--- src/rtl/timer_wavegen.sv ---
// Waveform/interrupt stage behind the 8-bit timer: turns match and wrap events
// into toggle or PWM outputs, keeps W1C event flags and drives a level irq.
module timer_wavegen (
    input  logic       clk,
    input  logic       rst_n,
    input  logic [7:0] din,
    input  logic [7:0] address,
    input  logic       w_en,
    input  logic       r_en,
    output logic [7:0] dout,
    input  logic [7:0] counter,
    input  logic       match0,
    input  logic       match1,
    output logic       wave0,
    output logic       wave1,
    output logic       irq
);
    localparam logic [7:0] ADDR_CTRL  = 8'h10;
    localparam logic [7:0] ADDR_FLAGS = 8'h11;
    localparam logic [7:0] ADDR_FORCE = 8'h12;

    typedef enum logic [1:0] {
        MODE_OFF     = 2'b00,
        MODE_TOGGLE  = 2'b01,
        MODE_PWM     = 2'b10,
        MODE_PWM_INV = 2'b11
    } mode_e;

    logic [7:0] ctrl_q, ctrl_d;
    logic [2:0] flags_q, flags_d;        // {wf, mf1, mf0}
    logic       ie2_q, ie2_d;
    logic [1:0] s_q, s_d;
    logic [1:0] match_prev_q, match_prev_d;
    logic [7:0] counter_prev_q, counter_prev_d;
    logic [7:0] dout_q, dout_d;
    logic       irq_q, irq_d;

    logic [1:0] mev;
    logic       wev;
    logic       wr_ctrl, wr_flags, wr_force;
    logic [1:0] frc;
    mode_e      mode [2];

    always_comb begin
        mev            = {match1, match0} & ~match_prev_q;
        wev            = (counter == 8'd0) && (counter_prev_q != 8'd0);
        wr_ctrl        = w_en && (address == ADDR_CTRL);
        wr_flags       = w_en && (address == ADDR_FLAGS);
        wr_force       = w_en && (address == ADDR_FORCE);
        frc            = wr_force ? din[1:0] : 2'b00;
        mode[0]        = mode_e'(ctrl_q[1:0]);
        mode[1]        = mode_e'(ctrl_q[3:2]);
        match_prev_d   = {match1, match0};
        counter_prev_d = counter;
        ctrl_d         = wr_ctrl ? din : ctrl_q;
        ie2_d          = wr_flags ? din[3] : ie2_q;
        // Event sets take priority over a coincident write-1-to-clear.
        flags_d        = (flags_q & ~(wr_flags ? din[2:0] : 3'b000)) | {wev, mev};
        irq_d          = |(flags_q[1:0] & ctrl_q[5:4]) | (flags_q[2] & ie2_q);

        // Channel state runs off the current mode; a new mode applies next cycle.
        s_d = s_q;
        for (int i = 0; i < 2; i++) begin
            if (mode[i] == MODE_OFF) begin
                s_d[i] = 1'b0;
            end else if (frc[i]) begin
                s_d[i] = ~s_q[i];
            end else begin
                case (mode[i])
                    MODE_TOGGLE:  if (mev[i]) s_d[i] = ~s_q[i];
                    MODE_PWM:     if (mev[i]) s_d[i] = 1'b0; else if (wev) s_d[i] = 1'b1;
                    MODE_PWM_INV: if (mev[i]) s_d[i] = 1'b1; else if (wev) s_d[i] = 1'b0;
                    default:      s_d[i] = 1'b0;
                endcase
            end
        end

        dout_d = dout_q;
        if (r_en) begin
            case (address)
                ADDR_CTRL:  dout_d = ctrl_q;
                ADDR_FLAGS: dout_d = {4'b0000, ie2_q, flags_q};
                ADDR_FORCE: dout_d = 8'h00;
                default:    dout_d = dout_q;
            endcase
        end
    end

    always_ff @(posedge clk or negedge rst_n) begin
        if (!rst_n) begin
            ctrl_q         <= 8'h00;
            flags_q        <= 3'b000;
            ie2_q          <= 1'b0;
            s_q            <= 2'b00;
            match_prev_q   <= 2'b00;
            counter_prev_q <= 8'h00;
            dout_q         <= 8'h00;
            irq_q          <= 1'b0;
        end else begin
            ctrl_q         <= ctrl_d;
            flags_q        <= flags_d;
            ie2_q          <= ie2_d;
            s_q            <= s_d;
            match_prev_q   <= match_prev_d;
            counter_prev_q <= counter_prev_d;
            dout_q         <= dout_d;
            irq_q          <= irq_d;
        end
    end

    assign wave0 = s_q[0] & ctrl_q[6];
    assign wave1 = s_q[1] & ctrl_q[7];
    assign irq   = irq_q;
    assign dout  = dout_q;
endmodule

--- config.mk ---
export PLATFORM = asap7
export DESIGN_NAME = timer_wavegen
export DESIGN_NICKNAME = d
export VERILOG_FILES = /design/src/rtl/timer_wavegen.sv
export SDC_FILE = /design/constraint.sdc
export NUM_CORES = 1
export LEC_CHECK = 0
export BUFFER_PORTS_ARGS = -buffer_cell BUFx3_ASAP7_75t_R
export CAP_MARGIN = 20
export CORE_MARGIN = 1
export CORE_UTILIZATION = 50
export CORNER = WC
export CTS_CLUSTER_DIAMETER = 40
export DETAILED_ROUTE_END_ITERATION = 8
export HOLD_SLACK_MARGIN = 6.0
export PLACE_DENSITY = 0.74
export SYNTH_ARGS = -nofsm -noshare
export SYNTH_HDL_FRONTEND = slang
export SYNTH_SLANG_ARGS = --single-unit
--- constraint.sdc ---
# times in ps, capacitances in fF
create_clock -name clk -period 480 [get_ports clk]
set_input_delay 48 -clock clk [delete_from_list [all_inputs] [get_ports clk]]
set_output_delay 48 -clock clk [all_outputs]
set_load 0.5 [all_outputs]
# --- After elaboration in Yosys (flattened, before gate mapping) ---
# Index checks and enable logic that the tools add are counted.
classes:
  eq_ne: 15
  muxes: 17
  bitwise_logic: 12
  n_reduce_logical: 13
op_table:
  columns: ["operator", "n"]
  rows:
  - ["$eq 8x5->1 const B", 3]
  - ["$pmux 8 s3", 1]
  - ["$ne 5x5->1 const B", 4]
  - ["$mux 1", 12]
  - ["$eq 2x2->1 const B", 4]
  - ["$logic_not 8->1", 1]
  - ["$ne 4x4->1 const B", 2]
  - ["$reduce_bool 8->1", 1]
  - ["$pmux 1 s3", 2]
  - ["$reduce_and 3->1", 2]
  - ["$and 2x2->2", 2]
  - ["$eq 2x1->1 const B", 2]
  - ["$logic_and 1x1->1", 4]
  - ["$logic_not 2->1", 2]
  - ["$and 1x1->1", 3]
  - ["$and 3x3->3", 1]
  - ["$mux 3", 1]
  - ["$not 3->3", 1]
  - ["$or 3x3->3", 1]
  - ["$reduce_bool 3->1", 1]
  - ["$mux 2", 1]
  - ["$not 1->1", 2]
  - ["$not 2->2", 1]
  - ["$reduce_and 2->1", 1]
  - ["2 further kinds", 2]
totals:
  register_bits: 33
  input_bits: 30
  out_inout_bits: 11
  wordCells: 66

# --- Logic depth before layout (Yosys ltp) ---
# Gate-level depths: netlist of the first run.
depth:
  ltp_word: 7
  mapped_depth: 6
  ltp_nobuf: 4

# --- Worst setup path after synthesis of the first run ---
# OpenSTA, ideal clock, no wires.
synth_path:
  path_kind: "input -> register"
  startpoint: "input port address[7]"
  endpoint: "register ctrl_q[3]"
  setup_time_ps: 34.0
  arrival_time_ps: 303.3
  t_required_ps: 446.0
  slack_ps: 142.7
  cell_stages: 6
  path_buffers: 2
  cell_sequence: "OR4x1 > OR5x1 > BUFx6f > BUFx12f > NAND2x1 > OA21x2"
synth_via:
  elab_chain_len: 2
synth_lines:
  columns: ["item", "line", "text"]
  rows:
  - ["start, declared", "7", "input logic [7:0] address,"]
  - ["$eq 8x5->1", "47", "wr_ctrl = w_en && (address == ADDR_CTRL);"]
  - ["$logic_and 1x1->1", "47", null]
  - ["end signal, assigned", "100", "ctrl_q <= ctrl_d;"]
  - ["end, declared", "29", "logic [7:0] ctrl_q, ctrl_d;"]
# No other way between the ends.
# A chain may end at the register's enable or synchronous reset.

# --- Worst setup path after layout of the first run ---
layout_path:
  startpoint: "input port address[7]"
  endpoint: "register ctrl_q[5]"
# The elaborated chain is that of the path after synthesis.

==> impl_metrics.toml, run 1 <==
[logic_synthesis]
synth_sequential_area_ratio_pct = 53.1
synth_top_cell_by_area = "DFFASRHQNx1_ASAP7_75t_R"
ys_ff_latch = 33
netlist_instances = 147
cell_area_after_synthesis_um2 = 23.5
synth_top_cells_by_area = "DFFASRHQNx1_ASAP7_75t_R (53%), OA21x2_ASAP7_75t_R (7.4%), NAND2x1_ASAP7_75t_R (5.6%)"
ys_warn_count = 1
synth_cell_type_count = 25
post-synth-top-area-fraction_pct = 53.1
synth_area_per_cell_um2 = 0.160

[detailed_routing]
dr_total_vias = 1803
finalWirelength_um = 464
detail_route.first_pass.iterations = 3
route.detailed.drc = 0
antenna_violating_nets_post_route = 0
vias_per_cell = 5.97
avgRoutedWirePerCell_um = 1.54
detailedRoute.firstIterationViolations = 65

[die]
width_of_the_die_um = 8.86
top_level_ports = 41
die_y_um = 8.86
floorplan.rows = 25
placeableCoreArea_um2 = 45.9
start_util_pct = 51.3
fp.dieArea_um2 = 78.5

[worst_setup_path]
crit_arrival_ps = 373
timing.critical_path.to_type = "flop"
critPathRequiredTime_ps = 526
worst-path-max-fanout = 16
path_class = "primary input to flop"
timing.critical_path.from_type = "primary input"

[grt]
globalRouteOverflowTotal = 0
largest_net_degree_at_the_start_of_global_routing = 34
grt_util_all_layers_pct = 7.79
grt_pass1_wl_um = 776
grt_pass1_vias = 1802

[placed_design]
detailedPlacementHpwl_um = 355
gpl.final_weighted_congestion = 0.516
port_buffers = 40

[worst_hold_path]
hp-class = "primary input to async pin"

[final_layout]
antenna_cells_inserted = 0
layout_cell_share_with_drive_strength_beyond_1_pct = 40.9
layout_commonest_cell = "BUFx3_ASAP7_75t_R"
post_layout_net_count = 281
multiInputGateArea_um2 = 9.61
syn_to_final_growth_pct = 37.2
end_of_flow_core_utilization_pct = 70.3
final-seq-area_um2 = 12.5
most-common-layout-cells = "BUFx3_ASAP7_75t_R (40), BUFx2_ASAP7_75t_R (35), DFFASRHQNx1_ASAP7_75t_R (33), TIEHIx1_ASAP7_75t_R (33), INVx1_ASAP7_75t_R (19)"
filler_cell_count = 235

[sta]
hold_violations_final = 0
final_max_slew_viol_count = 0
final.setup.tns_ps = 0
setup_violations = 0
finalWorstPathRequiredPeriod_ps = 326
worst_slew_pin_slew_ps = 205
layout_worst_path_cycle_share_pct = 68.0
rsz_0062_raised_after_global_routing = "false"
headroom_to_the_max_slew_limit_pct = 35.9
maxClockFrequency_mhz = 3070
clock_skew_ps = 6.65

[clocking]
cts.path.max_buffers = 2
clk_root_buffer_cell = "BUFx2_ASAP7_75t_R"
tritoncts.num_buffers = 5
cts_resized = 0
clock-sinks = 33
post_cts_setup_buffer_count = 0
insertion_delay_ps = 74
hold_buffers = 29
clock_input_transition_at_the_sequential_cells_of_the_worst_setup_and_hold_paths_ps = 48
htree_num_levels = 2
cts_tree = "built"

[status]
run_status = "completed"

[power_and_ir_drop]
power-per-cell-area_mw_per_mm2 = 4290
vdd.ir_drop.worst_mv = 1.07
power.leakage_uw = 0.310

[flow_run]
drv_cap = 0
[cell type report]
cell class	instances	area share (%)
clock buffers	8	2.62
inverters	19	2.57
multi-input cells	90	29.7
flip-flops and latches	33	38.7
well taps	50	4.51
tie cells	33	4.47
repair buffers	69	17.4
[per-layer routing]
metal	wire, um	global-route usage (%)	vias up
M7	0	0	-
M6	0	0	0
M5	20	2.93	0
M4	58	3.38	24
M3	228	15.8	120
M2	156	16.0	965
M1	-	-	694
[registers in the layout (all words and copies together), names as in the netlist]
name / cells
match_prev_q: 2
counter_prev_q: 8
flags_q: 3
s_q: 2
irq: 1
dout: 8
ctrl_q: 8
ie2_q: 1
[critical path, cell delays in order]
cell                 delay [ps]
BUFx3_ASAP7_75t_R            24
OR4x1_ASAP7_75t_R            67
OR5x1_ASAP7_75t_R           149
NAND2x1_ASAP7_75t_R          42
OA21x2_ASAP7_75t_R           39
[cells by family (layout without fill, tap and decap cells)]
kind of cell	Yosys count	count (layout)	share of synthesized area, %
AND/OR/NAND/NOR	46	46	18.5
AO/OA/AOI/OAI	43	43	21.6
flip-flops	33	33	53.1
buffers and inverters	23	96	5.88
other	1	33	0.186
XOR/XNOR	1	1	0.681
[cells in the mapped netlist]
master / number
DFFASRHQNx1_ASAP7_75t_R: 33
INVx1_ASAP7_75t_R: 19
OA21x2_ASAP7_75t_R: 17
NAND2x1_ASAP7_75t_R: 15
AND4x1_ASAP7_75t_R: 9
AO21x1_ASAP7_75t_R: 9
OAI22x1_ASAP7_75t_R: 8
NOR2x1_ASAP7_75t_R: 6
OR4x1_ASAP7_75t_R: 5
AND2x2_ASAP7_75t_R: 4
OAI21x1_ASAP7_75t_R: 3
OR3x1_ASAP7_75t_R: 3
AO32x1_ASAP7_75t_R: 2
AOI221x1_ASAP7_75t_R: 2
BUFx2_ASAP7_75t_R: 2
AND5x1_ASAP7_75t_R: 1
AO211x2_ASAP7_75t_R: 1
BUFx12f_ASAP7_75t_R: 1
BUFx6f_ASAP7_75t_R: 1
OA222x2_ASAP7_75t_R: 1
OR2x4_ASAP7_75t_R: 1
OR5x1_ASAP7_75t_R: 1
OR5x2_ASAP7_75t_R: 1
TIEHIx1_ASAP7_75t_R: 1
XOR2x2_ASAP7_75t_R: 1
[final timing paths]
path,startpoint,to,slack (ps),depth (start not counted)
max,address[7],ctrl_q[5],154,5
min,rst_n,irq,7,2
max reg2reg,s_q[1],s_q[1],191,4
min reg2reg,dout[6],dout[6],82,1
max in group asynchronous,rst_n,match_prev_q[1],426,2
min in group clk,counter[2],counter_prev_q[2],18,3
[per-stage QoR]
step | instances | instance area (um^2) | setup slack [ps] | hold WS, ps | power, uW
5_1_grt | 302 | 32.3 | 152 | 6.35 | 143
3_5_place_dp | 265 | 29.3 | 72.5 | 53.9 | 92.9
4_1_cts | 302 | 32.3 | 157 | 7.99 | 139
3_3_place_gp | 265 | 29.3 | 79.7 | 53.8 | 92.3
2_1_floorplan | 179 | 24.9 | 143 | 19.8 | 79.5
6_report | 302 | 32.3 | 154 | 6.51 | 139
[where the power goes]
group / switching [uW] / internal, uW
logic: 12.6 / 18.2
registers: 3.80 / 59.5
clock network: 20.7 / 23.5
Note: power is estimated with default switching activity, not from simulation.
==> run 2, diff against run 1 <==
--- a/config.mk
+++ b/config.mk
@@ -5,6 +5,7 @@
 export SDC_FILE = /design/constraint.sdc
 export NUM_CORES = 1
 export LEC_CHECK = 0
+export ABC_AREA = 1
 export BUFFER_PORTS_ARGS = -buffer_cell BUFx3_ASAP7_75t_R
 export CAP_MARGIN = 20
 export CORE_MARGIN = 1
@@ -13,7 +14,7 @@
 export CTS_CLUSTER_DIAMETER = 40
 export DETAILED_ROUTE_END_ITERATION = 8
 export HOLD_SLACK_MARGIN = 6.0
-export PLACE_DENSITY = 0.74
+export PLACE_DENSITY = 0.73
 export SYNTH_ARGS = -nofsm -noshare
 export SYNTH_HDL_FRONTEND = slang
 export SYNTH_SLANG_ARGS = --single-unit
==> constraint.sdc (replaced) <==
# times in ps, capacitances in fF
create_clock -name clk -period 320 [get_ports clk]
set_input_delay 32 -clock clk [delete_from_list [all_inputs] [get_ports clk]]
set_output_delay 32 -clock clk [all_outputs]
set_load 0.5 [all_outputs]
==> run 2 against run 1 <==
Final cell count is 22% higher. First-iteration DRC count is 57% lower. Core utilization is 3.1 points higher. Clock skew is 2.9 ps higher. Largest power group unchanged. Critical endpoint is now s_q[0]. Sequential share of layout area is 5.2 points lower. Combinational power is 100% higher. Die area is 10% higher. Cell area is 15% higher. Sequential power is 49% higher. Synthesized area is 14% higher. Power is 51% higher.
==> impl_metrics.toml, run 2 <==
[die]
width_of_the_die_um = 9.31
fp.dieArea_um2 = 86.8
start_util_pct = 52.7
top_level_ports = 41
floorplan.rows = 26
die_y_um = 9.31
placeableCoreArea_um2 = 50.8

[grt]
largest_net_degree_at_the_start_of_global_routing = 34
globalRouteOverflowTotal = 0
grt_pass1_wl_um = 862
grt_util_all_layers_pct = 7.94
grt_pass1_vias = 1960

[sta]
maxClockFrequency_mhz = 3200
worst_slew_pin_slew_ps = 217
headroom_to_the_max_slew_limit_pct = 32.3
finalWorstPathRequiredPeriod_ps = 313
layout_worst_path_cycle_share_pct = 97.8
setup_violations = 0
rsz_0062_raised_after_global_routing = "false"
final.setup.tns_ps = 0
hold_violations_final = 0
final_max_slew_viol_count = 0
clock_skew_ps = 9.58

[logic_synthesis]
synth.cells.most_frequent = "DFFASRHQNx1_ASAP7_75t_R (33), INVx1_ASAP7_75t_R (30), NOR2x1_ASAP7_75t_R (27)"
ys_warn_count = 1
ys_ff_latch = 33
synth_cell_type_count = 28
cell_area_after_synthesis_um2 = 26.8
post-synth-top-area-fraction_pct = 46.8
most_used_dff_post_synth = "DFFASRHQNx1_ASAP7_75t_R"
synth_top_cell_by_area = "DFFASRHQNx1_ASAP7_75t_R"
synth_area_per_cell_um2 = 0.147
netlist_instances = 182
synth.most_common_cell = "DFFASRHQNx1_ASAP7_75t_R"
synth_sequential_area_ratio_pct = 46.8
synth_top_cells_by_area = "DFFASRHQNx1_ASAP7_75t_R (47%), NOR2x1_ASAP7_75t_R (8.8%), NAND3x1_ASAP7_75t_R (5.4%)"
synth_async_sr_flop_share_pct = 100

[clocking]
insertion_delay_ps = 80
clk_root_buffer_cell = "BUFx2_ASAP7_75t_R"
clock_input_transition_at_the_sequential_cells_of_the_worst_setup_and_hold_paths_ps = 58
clock-sinks = 33
cts_tree = "built"
htree_num_levels = 2
cts.path.max_buffers = 2
tritoncts.num_buffers = 5

[final_layout]
stdcell_area_um2 = 37.3
end_of_flow_core_utilization_pct = 73.5
syn_to_final_growth_pct = 39.5
layout_commonest_cell = "BUFx2_ASAP7_75t_R"
layout_cell_share_with_drive_strength_beyond_1_pct = 41.0
most-common-layout-cells = "BUFx2_ASAP7_75t_R (61), BUFx3_ASAP7_75t_R (41), DFFASRHQNx1_ASAP7_75t_R (33), TIEHIx1_ASAP7_75t_R (33), INVx1_ASAP7_75t_R (29)"
post_layout_net_count = 344
post_layout_nonfiller_instances = 367
antenna_cells_inserted = 0

[worst_setup_path]
worstPathCellList = "NAND2x1 > NOR2x1 > NAND3x1 > NAND3x1 > AND2x2 > OAI21x1"
cp_top_family = "simple AND/OR/NAND/NOR gates"
crit_arrival_ps = 364
critPathRequiredTime_ps = 371
slowest_cell_on_the_critical_path = "DFFASRHQNx1_ASAP7_75t_R"
worst-path-max-fanout = 3
timing.critical_path.to_type = "flop"
critical_path.max_stage_delay_ps = 101
cpMostUsedCell = "NAND3x1_ASAP7_75t_R"
path_class = "flop to flop"
timing.critical_path.from_type = "flop"
worst-path-buf-inv = 0

[power_and_ir_drop]
cell_internal_pwr_uw = 139
power_switching_uw = 70.9
total_power_uw = 210
power-per-cell-area_mw_per_mm2 = 5620
comb_power_share_pct = 30.1
power.leakage_uw = 0.377
power.switching_fraction_pct = 33.8
p_seq_share_pct = 45.0
pwr-share-clk_pct = 25.0
vdd.ir_drop.worst_mv = 1.70

[detailed_routing]
route.detailed.drc = 0
vias_per_cell = 5.39
avgRoutedWirePerCell_um = 1.45
dr_total_vias = 1979
detail_route.first_pass.iterations = 3
finalWirelength_um = 533
detailedRoute.firstIterationViolations = 28
antenna_violating_nets_post_route = 0

[placed_design]
placedCellCount = 307
port_buffers = 40
post_dp_cell_area_um2 = 32.9
gpl.final_weighted_congestion = 0.504
detailedPlacementHpwl_um = 358

[status]
run_status = "completed"

[worst_hold_path]
hp-class = "primary input to flop"

[flow_run]
drv_cap = 0
run 2: per-layer routing:
metal	wire length, um	GRT usage [%]
M2	175	15.2
M4	43	2.91
M7	0	0
M6	0	0
M3	282	17.1
M5	32	3.57
run 2: layout make-up:
class | instances | area (um^2)
sequential | 33 | 12.5
tie | 33 | 1.44
multi-input combinational | 112 | 12.1
timing repair buffer | 97 | 7.67
clock inverter | 3 | 0.262
inverter | 32 | 1.46
clock buffer | 5 | 0.365
fill | 266 | 13.5
tap | 52 | 1.52
run 2: worst paths after layout:
path,to,slack [ps],from,depth (start not counted)
worst min register to register,dout[0],101,dout[0],3
worst max register to register,s_q[0],7,counter_prev_q[4],6
worst max-delay path,s_q[0],7,counter_prev_q[4],6
worst min-delay path,ie2_q,21,din[3],4
max in group asynchronous,ctrl_q[7],234,rst_n,3
min in group asynchronous,counter_prev_q[3],29,rst_n,3
run 2: repair_timing:
| item | 4_1_cts | 5_1_grt |
|---|---|---|
| gates resized for setup | 0 | 1 |
| setup endpoints to repair | 0 | 2 |
| hold endpoints to repair | 58 | 2 |
| setup buffers | 0 | 2 |
| hold buffers | 48 | 2 |
run 2: cells by family (layout without fill, tap and decap cells):
family | Yosys count | count (layout) | synth area share, %
other cells | 1 | 33 | 0.163
simple gates | 70 | 70 | 27.5
compound gates | 42 | 42 | 17.7
flops | 33 | 33 | 46.8
buf+inv | 36 | 137 | 7.90
run 2: tightest hold or removal path: stages:
cell and delay [ps]:
BUFx2_ASAP7_75t_R 23, BUFx3_ASAP7_75t_R 26, AND3x1_ASAP7_75t_R 23, AO21x1_ASAP7_75t_R 26
run 2: power by group through the flow:
| stage | clock (uW) | combinational [uW] | sequential [uW] |
|---|---|---|---|
| after floorplan | 0 | 33.9 | 96.0 |
| after global placement | 0 | 53.9 | 96.7 |
| after detailed placement | 0 | 54.4 | 96.8 |
| after CTS | 52.6 | 62.1 | 94.4 |
| after global routing | 55.8 | 66.8 | 95.0 |
| final | 52.4 | 63.1 | 94.4 |
run 2: metrics by stage:
stage	setup WS, ps	hold WS (ps)
4_1_cts	6.95	8.01
5_1_grt	0.295	16.2
2_1_floorplan	27.1	3.75
3_5_place_dp	13.0	38.5
6_report	7.16	21.0
3_3_place_gp	15.9	38.4
==> run 3, diff against run 2 <==
--- a/config.mk
+++ b/config.mk
@@ -15,6 +15,7 @@
 export DETAILED_ROUTE_END_ITERATION = 8
 export HOLD_SLACK_MARGIN = 6.0
 export PLACE_DENSITY = 0.73
+export SETUP_SLACK_MARGIN = 15.0
 export SYNTH_ARGS = -nofsm -noshare
 export SYNTH_HDL_FRONTEND = slang
 export SYNTH_SLANG_ARGS = --single-unit
==> run 3 against run 2 <==
Clock-buffer cell count unchanged. Hold slack worse by 0.068 ps. Power about the same. Routed wire length unchanged. Global-route usage about the same. Largest power group unchanged. Die area unchanged. Critical path type unchanged. Fmax up 0.25%. Core utilization unchanged. Final cell count unchanged.
==> impl_metrics.toml, run 3 (synthesis gave the netlist of run 2 again) <==
[detailed_routing]
antenna_violating_nets_post_route = 0
detailedRoute.firstIterationViolations = 29
avgRoutedWirePerCell_um = 1.45
detail_route.first_pass.iterations = 3
vias_per_cell = 5.43
finalWirelength_um = 533
dr_total_vias = 1991
route.detailed.drc = 0

[grt]
globalRouteOverflowTotal = 0
grtUsagem4_pct = 2.91
largest_net_degree_at_the_start_of_global_routing = 34
grt_pass1_wl_um = 863
grt_most_used_layer = "M3"
m3_capacity_usage_during_global_routing_pct = 17.1
grt_util_all_layers_pct = 7.95
grt_pass1_vias = 1965
grt_use_m2_pct = 15.2

[worst_setup_path]
timing.critical_path.from_type = "flop"
path_class = "flop to flop"
worst-path-max-fanout = 3
crit_arrival_ps = 364
timing.critical_path.to_type = "flop"
reg2regPathDepth = 6
critPathRequiredTime_ps = 372

[sta]
clock_skew_ps = 9.34
headroom_to_the_max_slew_limit_pct = 32.4
layout_worst_path_cycle_share_pct = 97.5
fin_ws_ps = 7.95
setup_violations = 0
finalWorstPathRequiredPeriod_ps = 312
maxClockFrequency_mhz = 3200
hold_violations_final = 0
rsz_0062_raised_after_global_routing = "true"
final_max_slew_viol_count = 0
worst_slew_pin_slew_ps = 216

[clocking]
cts.path.max_buffers = 2
htree_num_levels = 2
cts_tree = "built"
clock_input_transition_at_the_sequential_cells_of_the_worst_setup_and_hold_paths_ps = 58
tritoncts.num_buffers = 5
insertion_delay_ps = 80
clock-sinks = 33
clk_root_buffer_cell = "BUFx2_ASAP7_75t_R"

[power_and_ir_drop]
pwr-share-clk_pct = 25.0
power.leakage_uw = 0.377
power_switching_uw = 71.0
cell_internal_pwr_uw = 139
power-per-cell-area_mw_per_mm2 = 5630
vdd.ir_drop.worst_mv = 1.70
comb_power_share_pct = 30.1
p_seq_share_pct = 44.9
total_power_uw = 210
power.switching_fraction_pct = 33.8

[placed_design]
detailedPlace.worstSlack_ps = 13.0
detailedPlacementHpwl_um = 358
post_dp_cell_area_um2 = 32.9
gpl.final_weighted_congestion = 0.504
port_buffers = 40

[flow_run]
drv_cap = 0

[final_layout]
syn_to_final_growth_pct = 39.5
antenna_cells_inserted = 0
layout_commonest_cell = "BUFx2_ASAP7_75t_R"
stdcell_area_um2 = 37.3
layout_cell_share_with_drive_strength_beyond_1_pct = 41.0
most-common-layout-cells = "BUFx2_ASAP7_75t_R (61), BUFx3_ASAP7_75t_R (41), DFFASRHQNx1_ASAP7_75t_R (33), TIEHIx1_ASAP7_75t_R (33), INVx1_ASAP7_75t_R (29)"
filler_cell_count = 266
post_layout_net_count = 344

[die]
floorplan.rows = 26
fp.dieArea_um2 = 86.8
die_y_um = 9.31
width_of_the_die_um = 9.31
top_level_ports = 41
start_util_pct = 52.7
placeableCoreArea_um2 = 50.8

[worst_hold_path]
hp-class = "primary input to flop"
worstHoldPathCells = 4

[status]
run_status = "completed"
==> run 3: cell type report <==
cell class	count	area [um^2]	share of cell area (%)
clock buffers	5	0.365	0.977
clock inverters	3	0.262	0.703
inverters	32	1.46	3.91
multi-input cells	112	12.1	32.4
flip-flops and latches	33	12.5	33.5
well taps	52	1.52	4.06
tie cells	33	1.44	3.87
repair buffers	97	7.67	20.6
==> run 3: repair_timing <==
action	CTS	global route
setup buffers	0	2
setup endpoints to repair	2	2
hold buffers	48	2
hold endpoints to repair	58	2
pin swaps	1	3
gates resized for setup	1	0
==> run 3: critical path, cell delays in order, from the launching register on <==
cell	delay, ps
DFFASRHQNx1_ASAP7_75t_R	101
NAND2x1_ASAP7_75t_R	30
NOR2x1_ASAP7_75t_R	23
NAND3x1_ASAP7_75t_R	43
NAND3x1_ASAP7_75t_R	30
AND2x2_ASAP7_75t_R	39
OAI21x1_ASAP7_75t_R	17
==> run 3: per-stage QoR <==
stage,hold slack [ps],cells,utilization (%),TNS (ps)
after global placement,38.4,307,64.7,0
after global routing,16.2,367,73.5,-0.0154
after floorplan,3.75,214,-,0
after detailed placement,38.5,307,64.7,0
final,20.9,367,73.5,0
after CTS,8.01,363,72.9,0
==> run 3: path summary, 6_finish.rpt <==
kind	from	endpoint	slack, ps
setup / recovery	counter_prev_q[4]	s_q[0]	8
hold / removal	din[3]	ie2_q	21
setup reg to reg	counter_prev_q[4]	s_q[0]	8
hold reg to reg	dout[0]	dout[0]	101
max in group asynchronous	rst_n	ctrl_q[7]	234
min in group asynchronous	rst_n	counter_prev_q[3]	28
==> run 3: power by group through the flow <==
stage | logic, uW | registers, uW | clock network (uW)
finish | 63.1 | 94.4 | 52.5
global route | 66.8 | 95.0 | 55.8
CTS | 62.1 | 94.4 | 52.6
detailed placement | 54.4 | 96.8 | 0
global placement | 53.9 | 96.7 | 0
floorplan | 33.9 | 96.0 | 0
==> run 3: per-layer routing <==
metal	share of wire (%)	vias up	wire, um
M6	0	0	0
M5	5.8	0	31
M2	32	1047	172
M4	8.6	35	46
M3	53	104	282
M1	-	805	-
M7	0	-	0
